===== src/rtl/matrix_stream_loader.sv =====
// -----------------------------------------------------------------------------
// matrix_stream_loader
//
// Parses the host byte stream feeding the matrix multiplier. The stream is a
// size header N (1..MAX_N), then N*N elements of A, then N*N elements of B,
// both row-major. Elements are DATA_W bits wide and arrive little-endian,
// DATA_W/8 bytes each. Every completed element is written to the A or B
// operand buffer at address row*MAX_N + col.
//
// Optional build macro: MATRIX_LOADER_CHECKSUM_EN
//   When defined, one trailer byte follows the last B byte. It must equal the
//   XOR of every byte from the size header through the last B byte. load_done
//   is issued only when the trailer matches.
//
// Ports
//   clk        system clock
//   rst        asynchronous reset, active low
//   rx_valid   one-cycle strobe, rx_data holds a received byte
//   rx_data    received byte
//   next       multiply controller consumed the operands; re-arm
//   clr_err    clears err_code
//   wr_en      buffer write strobe (one cycle per element)
//   wr_sel     0 = A buffer, 1 = B buffer
//   wr_addr    row*MAX_N + col
//   wr_data    assembled element
//   mat_n      latched matrix dimension
//   load_done  one-cycle pulse when the load has completed
//   busy       high while a load (or trailer wait) is in progress
//   err_code   sticky: 00 none, 01 bad size, 10 timeout, 11 checksum
// -----------------------------------------------------------------------------
module matrix_stream_loader #(
  parameter int DATA_W      = 8,
  parameter int MAX_N       = 8,
  parameter int ADDR_W      = $clog2(MAX_N * MAX_N),
  parameter int TIMEOUT_CYC = 2000000
) (
  input  logic                       clk,
  input  logic                       rst,
  input  logic                       rx_valid,
  input  logic [7:0]                 rx_data,
  input  logic                       next,
  input  logic                       clr_err,
  output logic                       wr_en,
  output logic                       wr_sel,
  output logic [ADDR_W-1:0]          wr_addr,
  output logic [DATA_W-1:0]          wr_data,
  output logic [$clog2(MAX_N+1)-1:0] mat_n,
  output logic                       load_done,
  output logic                       busy,
  output logic [1:0]                 err_code
);

  localparam int BPE   = DATA_W / 8;
  localparam int NW    = $clog2(MAX_N + 1);
  localparam int IDX_W = (BPE > 1) ? $clog2(BPE) : 1;
  localparam int CNT_W = $clog2(TIMEOUT_CYC + 1);

  localparam logic [IDX_W-1:0] IDX_LAST = IDX_W'(BPE - 1);
  localparam logic [CNT_W-1:0] CNT_LAST = CNT_W'(TIMEOUT_CYC - 1);
  localparam logic [1:0]       ERR_SIZE = 2'b01;
  localparam logic [1:0]       ERR_TIME = 2'b10;

`ifdef MATRIX_LOADER_CHECKSUM_EN
  localparam logic [1:0] ERR_CSUM = 2'b11;

  typedef enum logic [2:0] {
    IDLE   = 3'd0,
    LOAD_A = 3'd1,
    LOAD_B = 3'd2,
    DONE   = 3'd3,
    CSUM   = 3'd4
  } state_t;

  // Running stream checksum: plain XOR fold of every byte.
  function automatic logic [7:0] csum_fold(input logic [7:0] acc, input logic [7:0] b);
    return acc ^ b;
  endfunction
`else
  typedef enum logic [2:0] {
    IDLE   = 3'd0,
    LOAD_A = 3'd1,
    LOAD_B = 3'd2,
    DONE   = 3'd3
  } state_t;
`endif

  state_t            state_r, state_s;
  logic [NW-1:0]     mat_n_r, mat_n_s;
  logic [NW-1:0]     row_r, row_s;
  logic [NW-1:0]     col_r, col_s;
  logic [IDX_W-1:0]  idx_r, idx_s;
  logic [DATA_W-1:0] elem_r, elem_s;
  logic [DATA_W-1:0] asm_s;
  logic [CNT_W-1:0]  cnt_r, cnt_s;
  logic [1:0]        err_r, err_s;
  logic              wr_en_r, wr_en_s;
  logic              wr_sel_r, wr_sel_s;
  logic [ADDR_W-1:0] wr_addr_r, wr_addr_s;
  logic [DATA_W-1:0] wr_data_r, wr_data_s;
  logic              load_done_r, load_done_s;
  logic              busy_r, busy_s;
`ifdef MATRIX_LOADER_CHECKSUM_EN
  logic [7:0]        csum_r, csum_s;
`endif

  // Element assembly: the current byte replaces the slot selected by idx_r.
  always_comb begin
    asm_s = elem_r;
    for (int i = 0; i < BPE; i++) begin
      if (idx_r == IDX_W'(i)) begin
        asm_s[i*8 +: 8] = rx_data;
      end else begin
        asm_s[i*8 +: 8] = elem_r[i*8 +: 8];
      end
    end
  end

  // Next-state and next-output logic for the load sequencer.
  always_comb begin
    state_s     = state_r;
    mat_n_s     = mat_n_r;
    row_s       = row_r;
    col_s       = col_r;
    idx_s       = idx_r;
    elem_s      = elem_r;
    cnt_s       = cnt_r;
    wr_en_s     = 1'b0;
    wr_sel_s    = wr_sel_r;
    wr_addr_s   = wr_addr_r;
    wr_data_s   = wr_data_r;
    load_done_s = 1'b0;
`ifdef MATRIX_LOADER_CHECKSUM_EN
    csum_s      = csum_r;
`endif
    // A new error raised below overrides a simultaneous clear.
    if (clr_err) begin
      err_s = 2'b00;
    end else begin
      err_s = err_r;
    end

    case (state_r)
      IDLE: begin
        if (rx_valid) begin
          if ((rx_data != 8'd0) && (int'(rx_data) <= MAX_N)) begin
            mat_n_s = NW'(rx_data);
            row_s   = '0;
            col_s   = '0;
            idx_s   = '0;
            cnt_s   = '0;
            state_s = LOAD_A;
`ifdef MATRIX_LOADER_CHECKSUM_EN
            csum_s  = rx_data;
`endif
          end else begin
            err_s = ERR_SIZE;
          end
        end else begin
          state_s = IDLE;
        end
      end

      LOAD_A, LOAD_B: begin
        if (rx_valid) begin
          cnt_s  = '0;
          elem_s = asm_s;
`ifdef MATRIX_LOADER_CHECKSUM_EN
          csum_s = csum_fold(csum_r, rx_data);
`endif
          if (idx_r == IDX_LAST) begin
            idx_s     = '0;
            wr_en_s   = 1'b1;
            wr_sel_s  = (state_r == LOAD_B);
            // Buffer stride is always MAX_N so the multiplier can index
            // without knowing the run-time dimension.
            wr_addr_s = ADDR_W'(int'(row_r) * MAX_N + int'(col_r));
            wr_data_s = asm_s;
            if (col_r == mat_n_r - NW'(1)) begin
              col_s = '0;
              if (row_r == mat_n_r - NW'(1)) begin
                row_s = '0;
                if (state_r == LOAD_A) begin
                  state_s = LOAD_B;
                end else begin
`ifdef MATRIX_LOADER_CHECKSUM_EN
                  state_s = CSUM;
`else
                  state_s     = DONE;
                  load_done_s = 1'b1;
`endif
                end
              end else begin
                row_s = row_r + NW'(1);
              end
            end else begin
              col_s = col_r + NW'(1);
            end
          end else begin
            idx_s = idx_r + IDX_W'(1);
          end
        end else if (cnt_r == CNT_LAST) begin
          // Byte-less cycle that would bring the counter to TIMEOUT_CYC.
          err_s   = ERR_TIME;
          state_s = IDLE;
          cnt_s   = '0;
          row_s   = '0;
          col_s   = '0;
          idx_s   = '0;
        end else begin
          cnt_s = cnt_r + CNT_W'(1);
        end
      end

`ifdef MATRIX_LOADER_CHECKSUM_EN
      CSUM: begin
        if (rx_valid) begin
          cnt_s = '0;
          if (rx_data == csum_r) begin
            state_s     = DONE;
            load_done_s = 1'b1;
          end else begin
            err_s   = ERR_CSUM;
            state_s = IDLE;
          end
        end else if (cnt_r == CNT_LAST) begin
          err_s   = ERR_TIME;
          state_s = IDLE;
          cnt_s   = '0;
        end else begin
          cnt_s = cnt_r + CNT_W'(1);
        end
      end
`endif

      DONE: begin
        // Bytes arriving here are dropped silently.
        if (next) begin
          state_s = IDLE;
        end else begin
          state_s = DONE;
        end
      end

      default: begin
        state_s = IDLE;
      end
    endcase

    busy_s = (state_s == LOAD_A) || (state_s == LOAD_B);
`ifdef MATRIX_LOADER_CHECKSUM_EN
    busy_s = busy_s || (state_s == CSUM);
`endif
  end

  // State and registered-output update.
  always_ff @(posedge clk or negedge rst) begin
    if (!rst) begin
      state_r     <= IDLE;
      mat_n_r     <= '0;
      row_r       <= '0;
      col_r       <= '0;
      idx_r       <= '0;
      elem_r      <= '0;
      cnt_r       <= '0;
      err_r       <= 2'b00;
      wr_en_r     <= 1'b0;
      wr_sel_r    <= 1'b0;
      wr_addr_r   <= '0;
      wr_data_r   <= '0;
      load_done_r <= 1'b0;
      busy_r      <= 1'b0;
`ifdef MATRIX_LOADER_CHECKSUM_EN
      csum_r      <= 8'd0;
`endif
    end else begin
      state_r     <= state_s;
      mat_n_r     <= mat_n_s;
      row_r       <= row_s;
      col_r       <= col_s;
      idx_r       <= idx_s;
      elem_r      <= elem_s;
      cnt_r       <= cnt_s;
      err_r       <= err_s;
      wr_en_r     <= wr_en_s;
      wr_sel_r    <= wr_sel_s;
      wr_addr_r   <= wr_addr_s;
      wr_data_r   <= wr_data_s;
      load_done_r <= load_done_s;
      busy_r      <= busy_s;
`ifdef MATRIX_LOADER_CHECKSUM_EN
      csum_r      <= csum_s;
`endif
    end
  end

  assign wr_en     = wr_en_r;
  assign wr_sel    = wr_sel_r;
  assign wr_addr   = wr_addr_r;
  assign wr_data   = wr_data_r;
  assign mat_n     = mat_n_r;
  assign load_done = load_done_r;
  assign busy      = busy_r;
  assign err_code  = err_r;

endmodule


===== config.mk =====
export PLATFORM = asap7
export DESIGN_NAME = matrix_stream_loader
export DESIGN_NICKNAME = d
export VERILOG_FILES = /design/src/rtl/matrix_stream_loader.sv
export SDC_FILE = /design/constraint.sdc
export NUM_CORES = 1
export LEC_CHECK = 0
export ABC_AREA = 1
export BUFFER_PORTS_ARGS = -buffer_cell BUFx4_ASAP7_75t_R
export CORE_MARGIN = 1
export CORE_UTILIZATION = 45
export CORNER = BC
export CTS_BUF_LIST = BUFx2_ASAP7_75t_R
export CTS_CLUSTER_DIAMETER = 40
export DETAILED_ROUTE_END_ITERATION = 10
export PLACE_DENSITY = 0.71
export SYNTH_ARGS = -nofsm -noshare
export SYNTH_HDL_FRONTEND = slang
export SYNTH_SLANG_ARGS = --single-unit

===== constraint.sdc =====
# times in ps, capacitances in fF
create_clock -name clk -period 271 [get_ports clk]
set_input_delay 54.2 -clock clk [delete_from_list [all_inputs] [get_ports clk]]
set_output_delay 54.2 -clock clk [all_outputs]
set_load 2 [all_outputs]

# Word level (Yosys, flattened, before mapping)
# Index checks and enable logic that the tools add are counted.
# classes
n_bitwise,1
n_eq_ne,13
reduce_logical,13
n_mux,49
add_sub_neg,6
n_lt_le_gt_ge,1
# op_table
cell,n
$mux W21,4
$pmux W21 S2,1
$mux W4,10
$add A21 B1 Y21 const B,1
$eq A21 B21 Y1 const B,1
$mux W3,7
$pmux W4 S2,2
$mux W1,15
$mux W2,6
$eq A3 B2 Y1 const B,3
$ne A3 B3 Y1 const B,3
$pmux W3 S3,1
$reduce_and A3 Y1,3
$add A4 B1 Y4 const B,2
$eq A4 B4 Y1,2
$le A8 B4 Y1 const B,1
$mux W8,1
$reduce_bool A8 Y1,1
$add A6 B4 Y6,1
$eq A3 B1 Y1 const B,2
$reduce_and A6 Y1,1
$reduce_and A5 Y1,1
$ne A2 B2 Y1 const B,2
$pmux W2 S2,1
11 further kinds,11
# word_totals
ff_bits,65
out_inout_bits,24
wordCells,97

# Logic depth before layout (Yosys ltp)
# Gate-level depths: netlist of the first run.
# logic_depth
depth_word,9
mapped_depth,12
mapped_depth_nobuf,11

# Least setup slack after synthesis of the first run
# OpenSTA, ideal clock, no wires.
# synth_path
path_kind,flip-flop to flip-flop
from,reg state_r[1]
to,reg row_r[1]
t_required_ps,255.9
setup_time_ps,15.1
period_less_slack_ps,218.7
stages_incl_launch_ff,10
slack_ps,52.3
arrival_ps,203.7
cell_sequence,DFFASRHQNx1 -> INVx1 -> NOR2x1 -> INVx2 -> AND2x4 -> NOR2x2 -> INVx5 -> NOR2x2 -> OR2x2 -> OAI21x1
# synth_between
elab_chain_len,4
word_cells_on_any_way,12
# synth_rtl
item,line,source
start: declaration,87,"state_t state_r, state_s;"
start signal: assignment,276,state_r <= state_s;
$eq A3 B2 Y1 / $eq A3 B1 Y1 (equally long branches),142,case (state_r)
$reduce_or A2 Y1,142,
$ne A3 B3 Y1 (no line) / $reduce_bool A2 Y1 (equally long branches),--,
$reduce_and A6 Y1 (no line),--,
end signal: assignment,278,row_r <= row_s;
end: declaration,89,"logic [NW-1:0] row_r, row_s;"
# Parallel ways exist; a longest one is shown, timed or not.
# A chain may end at the register's enable or synchronous reset.

# Final worst setup path of the first run
# layout_path
from,"reg mat_n_r[0], in the netlist mat_n[0]"
to,"reg busy_r, in the netlist busy"
# layout_between
elab_chain_len,9
word_cells_on_any_way,11
# layout_rtl
item,line,source
start: declaration,88,"logic [NW-1:0] mat_n_r, mat_n_s;"
start signal: assignment,277,mat_n_r <= mat_n_s;
$sub A4 B1 Y4 *,"178, 180",
$eq A4 B4 Y1,180,if (row_r == mat_n_r - NW'(1)) begin
$mux W3,180,
$mux W3 *,178,if (col_r == mat_n_r - NW'(1)) begin
$mux W3 *,170,if (idx_r == IDX_LAST) begin
$mux W3 *,164,if (rx_valid) begin
$pmux W3 S3 *,142,
$eq A3 B1 Y1 / $eq A3 B2 Y1 (equally long branches),249,busy_s = (state_s == LOAD_A) || (state_s == LOAD_B);
$logic_or A1 B1 Y1 *,249,
net busy_s,101,"logic busy_r, busy_s;"
end signal: assignment,289,busy_r <= busy_s;
end: declaration,101,
# Mark *: on every way through the listed nets, which the timed path passes. The rest lies on a longest branch.

==> metrics.cfg, run 1 <==
[worst_hold_path]
worst_hold_path_type=input pin to async pin

[global_route]
grt_pass1_vias=3197
use_m2_pct=16.10
grt_max_degree=56
use_m4_pct=1.745
grt.busiest_layer=M2
use_m3_pct=15.06
grt_pass1_wl_mm=1.449
grt_util_all_layers_pct=7.065
overflow=0

[placement]
place_hpwl_microns=654.9
port_buffers=36
globalplace.congestion=0.5156

[worst_setup_path]
r2r-end=busy$_DFF_PN0_
r2r_setup_slack_ps=17
crit_cells=11
crit_path_end=busy$_DFF_PN0_
slowest_stage=DFFASRHQNx1
rr_worst_depth=11
crit_chain=NAND2x2, NOR2x1, OAI21x1, NAND2x1, NAND2x1, NOR2x2, NAND2x2, INVx2, NAND2x1, AOI21x1, XOR2x2
path_delay_family=simple AND/OR/NAND/NOR gates
cp_max_fo=8
max_stage_delay_ps=77
cpMostUsedCell=NAND2x1
worst-setup-path-type=flop to flop
path_buf_inv=1
end_kind=flop
arrival_ps=289
crit_start=mat_n[0]$_DFFE_PN0P_
critPathLaunchType=flop
rr_startpoint=mat_n[0]$_DFFE_PN0P_
cp.required_ps=307

[yosys]
synth_warnings=1
postSynthCellCount=373
avgSynthCellArea_sq_um=0.1332
ys_seq_elements=55
synth.distinct_cells=32
synth-seq-area-share_pct=41.96
synth.cell_area_sq_um=49.69

[route]
drcViolationCount=0
ant_nets=0
dr.pass1.iters=3
vias=3301
drt_iter0_markers=71
drt-vias-per-instance=6.079
wl_per_cell_microns=1.569
drt-total-wl_microns=852

[cts]
cts_tree=done
worstSkewPairLatency_ps=45
clk_path_buf_depth=2
numCtsBuffers=5
cts-resized-gates=0
htreeDepth=2
path_clk_slew_ps=38
root_buffer=BUFx2
cts_setup_buffers=0
postCtsHoldBufs=0
cts.sinks=55

[layout]
nFillCells=562
drive_gt1_share_pct=21.41
diodes=0
nets=479
syn_to_final_growth_pct=17.11

[sta]
period_minus_slack_ps=253.7
max_slew.worst_pin.slew_ps=117.3
report.final.slew_viol_count=0
hold_viol=0
timing.fmax_mhz=3942
tns_ps=0
clock_skew_ps=5.174
slew_headroom_pct=63.34
min_period_over_period_pct=93.62
hold_ws_ps=12.10
setup_viol=0
rsz0062_at_grt=false

[power]
power_density_nw_per_um2=13390
vdd_ir_drop_max_mv=6.607
leakage_nw=28.01

[floorplan]
core_region_area_sq_um=107.5
fp-row-count=38
dieArea_sq_um=156.5
start_util_pct=46.23
io_pins=37
die_h_microns=12.51
dieWidth_microns=12.51

[run]
maxCapViolCount=0

[run_status]
status=complete, no violations

==> where the power goes <==
group	switching [W]	internal (W)
logic	0.000157	0.000159
clock network	0.000103	0.0000318
registers	0.0000508	0.000278
==> placed cells by master (no fill, tap or decap), types with 2 or more instances in the layout <==
cell type | synthesis | routed
NAND2x1 | 31 | 31
AOI21x1 | 11 | 11
AND4x1 | 7 | 7
AO21x1 | 30 | 30
DFFASRHQNx1 | 55 | 55
OA21x2 | 5 | 5
INVx2 | 4 | 6
INVx1 | 63 | 63
NOR2x1 | 48 | 48
TIEHIx1 | 1 | 55
AND3x1 | 17 | 17
NOR3x1 | 4 | 4
NOR2x2 | 5 | 5
NAND2x2 | 5 | 5
OAI22x1 | 3 | 3
OR2x2 | 2 | 2
AND2x2 | 15 | 15
BUFx3 | 5 | 5
BUFx4 | 0 | 36
OR4x1 | 5 | 5
OAI21x1 | 28 | 28
INVx5 | 1 | 2
XOR2x2 | 11 | 11
AO22x1 | 6 | 6
BUFx2 | 3 | 5
==> worst register-to-register path: cells and delay by family, from the launching register on <==
kind / cells / stage delay, ps
AOI/OAI and AO/OA: 2 / 25
xor gates and xnor gates: 1 / 26
buffers and inverters: 1 / 8
DFF: 1 / 77
and+or+nand+nor: 7 / 109
==> cells in the mapped netlist <==
cell | count | area (sq um)
OR4x1 | 5 | 0.5103
AOI21x1 | 11 | 1.283
BUFx2 | 3 | 0.2187
INVx1 | 63 | 2.756
AOI211x1 | 1 | 0.1750
NAND2x2 | 5 | 0.7290
BUFx3 | 5 | 0.4374
DFFASRHQNx1 | 55 | 20.85
OAI21x1 | 28 | 3.266
BUFx4f | 1 | 0.1166
AO32x1 | 1 | 0.1166
AO21x1 | 30 | 2.624
XOR2x2 | 11 | 1.764
OAI22x1 | 3 | 0.4374
AND4x1 | 7 | 0.7144
XOR2x1 | 1 | 0.1750
NAND3x1 | 1 | 0.1604
AND2x4 | 1 | 0.1458
NOR2x2 | 5 | 0.7290
AND3x1 | 17 | 1.487
NOR3x1 | 4 | 0.6415
OA21x2 | 5 | 0.5103
TIEHIx1 | 1 | 0.04374
INVx5 | 1 | 0.1021
AND3x4 | 1 | 0.2041
NAND2x1 | 31 | 2.712
AO22x1 | 6 | 0.7873
NOR2x1 | 48 | 4.199
OR2x2 | 2 | 0.1750
INVx2 | 4 | 0.2333
AND2x2 | 15 | 1.312
INVx3 | 1 | 0.07290
==> through the flow <==
| step | cell area, sq um | setup WS (ps) | utilization, % | total power [W] | instances |
|---|---|---|---|---|---|
| 6_report | 58.19 | 17.29 | 54.14 | 0.0007793 | 543 |
| 5_1_grt | 58.19 | 7.198 | 54.14 | 0.0008093 | 543 |
| 4_1_cts | 58.19 | 18.82 | 54.14 | 0.0007839 | 543 |
| 3_5_place_dp | 57.61 | 20.67 | 53.59 | 0.0006530 | 535 |
| 3_3_place_gp | 57.61 | 24.01 | 53.59 | 0.0006497 | 535 |
| 2_1_floorplan | 52.05 | 52.27 | - | 0.0005627 | 427 |
==> sequential cells by signal (all words and copies together), names as in the netlist <==
register   count
elem_r         8
busy           1
state_r        2
wr_sel         1
wr_addr        6
col_r          4
cnt_r         21
mat_n          4
load_done      1
wr_en          1
err_code       2
row_r          4
==> layer usage <==
| metal | wire, microns | vias to the layer above |
|---|---|---|
| M6 | 0 | 0 |
| M4 | 54 | 30 |
| M5 | 27 | 0 |
| M3 | 442 | 124 |
| M2 | 328 | 1835 |
| M1 | - | 1312 |
| M7 | 0 | - |
==> layout make-up <==
type	instances	area (sq um)	share of cell area, %
Clock buffer	5	0.3645	0.6264
Clock inverter	3	0.2187	0.3758
Inverter	69	3.164	5.437
Multi-Input combinational cell	239	24.86	42.72
Sequential cell	55	20.85	35.83
Tap cell	76	2.216	3.809
Tie cell	55	2.406	4.134
Timing Repair Buffer	41	4.112	7.066
==> cell families after synthesis <==
family / count (synthesis) / share of synthesized area (%)
AO/OA/AOI/OAI: 85 / 18.52
XOR/XNOR: 12 / 3.903
buffers and inverters: 78 / 7.923
flip-flops: 55 / 41.96
other: 1 / 0.08803
AND/OR/NAND/NOR: 142 / 27.61
==> worst min-delay path by stage <==
stage	startpoint	end	cells past startpoint
after detailed placement	cnt_r[6]$_DFFE_PN0P_	cnt_r[6]$_DFFE_PN0P_	1
after CTS	rst	elem_r[4]$_DFFE_PN0P_	1
after global placement	cnt_r[6]$_DFFE_PN0P_	cnt_r[6]$_DFFE_PN0P_	1
final	rst	elem_r[4]$_DFFE_PN0P_	1
after floorplan	rst	busy$_DFF_PN0_	0
after global routing	rst	elem_r[4]$_DFFE_PN0P_	1
(Power assumes the default switching activity.)
==> inputs of run 2 (changes only) <==
Settings changed: CAP_MARGIN set to 20, CORE_UTILIZATION 45 to 50, PLACE_DENSITY 0.71 to 0.77.
==> metrics.cfg, run 2 (synthesis gave the netlist of run 1 again) <==
[worst_setup_path]
cp.required_ps=303
r2r-end=busy$_DFF_PN0_
critPathLaunchType=flop
crit_start=mat_n[0]$_DFFE_PN0P_
rr_worst_depth=11
r2r_setup_slack_ps=12
end_kind=flop
rr_startpoint=mat_n[0]$_DFFE_PN0P_
arrival_ps=291
worst-setup-path-type=flop to flop
cp_max_fo=8

[layout]
fin_cells=539
nFillCells=499
mostFrequentLayoutCell=INVx1
multi_input_area_sq_um=24.86
syn_to_final_growth_pct=17.37
diodes=0
fin_area_sq_um=58.32
largest_reg_flops=21
fin_util_pct=60.39
nets=479
largest-register=cnt_r
register_area_sq_um=20.85
final_cell_mix=INVx1 (63), DFFASRHQNx1 (55), TIEHIx1 (55), NOR2x1 (48), BUFx4 (36)
drive_gt1_share_pct=21.41

[sta]
rsz0062_at_grt=false
hold_ws_ps=18.88
tns_ps=0
period_minus_slack_ps=259.3
slew_headroom_pct=64.39
setup_viol=0
hold_viol=0
report.final.slew_viol_count=0
timing.fmax_mhz=3857
clock_skew_ps=5.268
min_period_over_period_pct=95.68
max_slew.worst_pin.slew_ps=113.9

[run_status]
status=complete, no violations

[route]
drt_iter0_markers=75
drt-vias-per-instance=6.295
wl_per_cell_microns=1.538
drcViolationCount=0
drt-total-wl_microns=829
ant_nets=0
dr.pass1.iters=4
vias=3393

[floorplan]
die_h_microns=11.97
core_region_area_sq_um=96.58
io_pins=37
dieArea_sq_um=143.2
dieWidth_microns=11.97
fp-row-count=36
start_util_pct=51.45

[placement]
dp.cells=531
place_area_sq_um=57.49
place_hpwl_microns=650
port_buffers=36
globalplace.congestion=0.5252

[power]
vdd_ir_drop_max_mv=5.420
power_density_nw_per_um2=13430
leakage_nw=28.11

[worst_hold_path]
worst_hold_path_type=input pin to async pin

[cts]
cts_setup_buffers=0
cts-resized-gates=0
numCtsBuffers=5
worstSkewPairLatency_ps=45
htreeDepth=2
cts_tree=done
postCtsHoldBufs=0
root_buffer=BUFx2
clk_path_buf_depth=2
path_clk_slew_ps=39
cts.sinks=55

[run]
maxCapViolCount=0

[global_route]
grt_max_degree=56
grt_pass1_vias=3125
grt_util_all_layers_pct=7.365
overflow=0
grt_pass1_wl_mm=1.376

-- run 2: cell types whose count changed in the layout (fill, tap and decap cells not counted), sizes merged --
cell	change
BUF	+1
INV	-2
CKINVDC	+1
-- run 2: stage by stage --
| stage | worst slack [ps] | power [W] |
|---|---|---|
| after floorplan | 52.27 | 0.0005627 |
| after global placement | 23.45 | 0.0006486 |
| after detailed placement | 20.24 | 0.0006523 |
| after CTS | 12.31 | 0.0007876 |
| after global routing | 2.213 | 0.0008113 |
| final | 11.71 | 0.0007833 |
-- run 2: area by class of cell --
cell class | instances | share of cell area (%)
Multi-Input combinational cell | 239 | 42.62
Tap cell | 72 | 3.600
Inverter | 69 | 5.425
Clock inverter | 2 | 0.6750
Timing Repair Buffer | 41 | 7.050
Clock buffer | 6 | 0.7500
Tie cell | 55 | 4.125
Sequential cell | 55 | 35.75
-- run 2: worst max path at each step --
| stage | to | slack, ps | depth (start not counted) |
|---|---|---|---|
| floorplan | row_r[1]$_DFFE_PN0P_ | 52 | 9 |
| detailed placement | busy$_DFF_PN0_ | 20 | 11 |
| global placement | busy$_DFF_PN0_ | 23 | 11 |
| CTS | busy$_DFF_PN0_ | 12 | 11 |
| global route | busy$_DFF_PN0_ | 2 | 11 |
| finish | busy$_DFF_PN0_ | 12 | 11 |
-- run 2: worst max-delay path: stages (launching register included) --
cell and delay (ps):
DFFASRHQNx1 76, NAND2x2 28, NOR2x1 17, OAI21x1 13, NAND2x1 8, NAND2x1 12
NOR2x2 14, NAND2x2 15, INVx2 8, NAND2x1 10, AOI21x1 13, XOR2x2 26
-- run 2: power breakdown --
part	switching (W)	leakage, nW	total [W]	internal, W
sequential	0.0000503	5.77	0.000328	0.000278
combinational	0.000157	21.9	0.000316	0.000159
clock	0.000103	0.404	0.000139	0.0000366
total	0.000310	28.1	0.000783	0.000473
-- run 2: layer usage --
layer	share of wire, %	routed length (microns)	GRT usage (%)
M2	36	297	16.32
M7	0	0	0
M4	8.1	67	1.611
M5	4.1	34	1.876
M3	52	429	16.01
M6	0	0	0
==> inputs of run 3 (changes only) <==
Settings changed: CELL_PAD_IN_SITES_DETAIL_PLACEMENT set to 1, CELL_PAD_IN_SITES_GLOBAL_PLACEMENT set to 1, CORE_UTILIZATION 50 to 49, PLACE_DENSITY 0.77 to 0.9.
==> metrics.cfg, run 3 (synthesis gave the netlist of run 1 again) <==
[run_status]
status=complete, no violations

[cts]
cts.sinks=55
postCtsHoldBufs=0
cts_tree=done
cts_setup_buffers=0
htreeDepth=2
cts-resized-gates=0
root_buffer=BUFx2
numCtsBuffers=5
clk_path_buf_depth=2
worstSkewPairLatency_ps=47
path_clk_slew_ps=43

[sta]
clock_skew_ps=6.960
rsz0062_at_grt=false
max_slew.worst_pin.slew_ps=138.5
slew_headroom_pct=56.71
min_period_over_period_pct=97.22
period_minus_slack_ps=263.5
hold_ws_ps=6.314
setup_ws_ps=7.521
tns_ps=0
timing.fmax_mhz=3795
hold_viol=0
setup_viol=0
report.final.slew_viol_count=0

[layout]
mostFrequentLayoutCell=INVx1
largest_reg_flops=21
final_cell_mix=INVx1 (63), DFFASRHQNx1 (55), TIEHIx1 (55), NOR2x1 (48), BUFx4 (36)
largest-register=cnt_r
diodes=0
fin_area_sq_um=58.31
nFillCells=770
syn_to_final_growth_pct=17.34
register_area_sq_um=20.85
multi_input_area_sq_um=24.86
drive_gt1_share_pct=21.24
nets=478

[placement]
place_area_sq_um=57.46
pre_cts_slack_ps=19.60
port_buffers=36
place_hpwl_microns=748.7
globalplace.congestion=0.5336

[floorplan]
die_h_microns=12.07
dieWidth_microns=12.07
dieArea_sq_um=145.7
core_region_area_sq_um=100.3
start_util_pct=49.52
io_pins=37
fp-row-count=37

[global_route]
grt_max_degree=56
grt_pass1_vias=3353
overflow=0
grt_util_all_layers_pct=8.449
grt_pass1_wl_mm=1.624

[worst_setup_path]
cp_max_fo=8
arrival_ps=297
slowest_stage=DFFASRHQNx1
path_buf_inv=1
max_stage_delay_ps=78
worst-setup-path-type=flop to flop
cpMostUsedCell=NAND2x1
path_delay_family=simple AND/OR/NAND/NOR gates
critPathLaunchType=flop
crit_chain=NAND2x2, NOR2x1, OAI21x1, NAND2x1, NAND2x1, NOR2x2, NAND2x2, INVx2, NAND2x1, AOI21x1, XOR2x2
cp.required_ps=305
end_kind=flop

[route]
ant_nets=0
vias=3369
dr.pass1.iters=4
drcViolationCount=0
m3_length_microns=526
route.m4.wl_microns=55
drt_iter0_markers=41
route.layer.m2.wl_microns=346
drt-total-wl_microns=959
drt-vias-per-instance=6.239
wl_per_cell_microns=1.776

[worst_hold_path]
worst_hold_path_type=input pin to async pin

[power]
leakage_nw=27.96
vdd_ir_drop_max_mv=5.470
power_w=0.0007872
power_density_nw_per_um2=13500

[run]
maxCapViolCount=0

## run 3: cell type report
| class | count | area share [%] |
|---|---|---|
| clock buffers | 5 | 0.6252 |
| clock inverters | 3 | 0.8252 |
| inverters | 69 | 5.426 |
| multi-input cells | 239 | 42.64 |
| flip-flops and latches | 55 | 35.76 |
| well taps | 74 | 3.701 |
| tie cells | 55 | 4.126 |
| repair buffers | 40 | 6.902 |
## run 3: final timing paths
check / start / to / slack (ps) / depth (start not counted)
worst max-delay path: mat_n[0]$_DFFE_PN0P_ / busy$_DFF_PN0_ / 8 / 11
worst min-delay path: rst / elem_r[4]$_DFFE_PN0P_ / 6 / 1
worst max register to register: mat_n[0]$_DFFE_PN0P_ / busy$_DFF_PN0_ / 8 / 11
worst min register to register: cnt_r[6]$_DFFE_PN0P_ / cnt_r[6]$_DFFE_PN0P_ / 47 / 1
max in group asynchronous: rst / cnt_r[15]$_DFFE_PN0P_ / 212 / 1
min in group clk: rx_data[4] / elem_r[4]$_DFFE_PN0P_ / 20 / 2
## run 3: per-layer routing
| layer | global-route usage (%) | up-vias | share of wire (%) |
|---|---|---|---|
| M7 | 0 | - | 0 |
| M6 | 0 | 0 | 0 |
| M3 | 18.97 | 140 | 55 |
| M4 | 1.684 | 35 | 5.7 |
| M5 | 2.277 | 0 | 3.2 |
| M1 | - | 1310 | - |
| M2 | 17.97 | 1884 | 36 |
## run 3: report_power, final
part / total [W] / internal (W) / switching [W]
Clock: 0.000142 / 0.0000347 / 0.000107
Sequential: 0.000333 / 0.000278 / 0.0000545
Combinational: 0.000313 / 0.000157 / 0.000156
Total: 0.000787 / 0.000470 / 0.000317
## run 3: per-stage QoR
step	cells	utilization [%]
finish	540	58.11
detailed placement	532	57.27
global route	540	58.11
CTS	540	58.11
floorplan	427	-
global placement	532	57.27
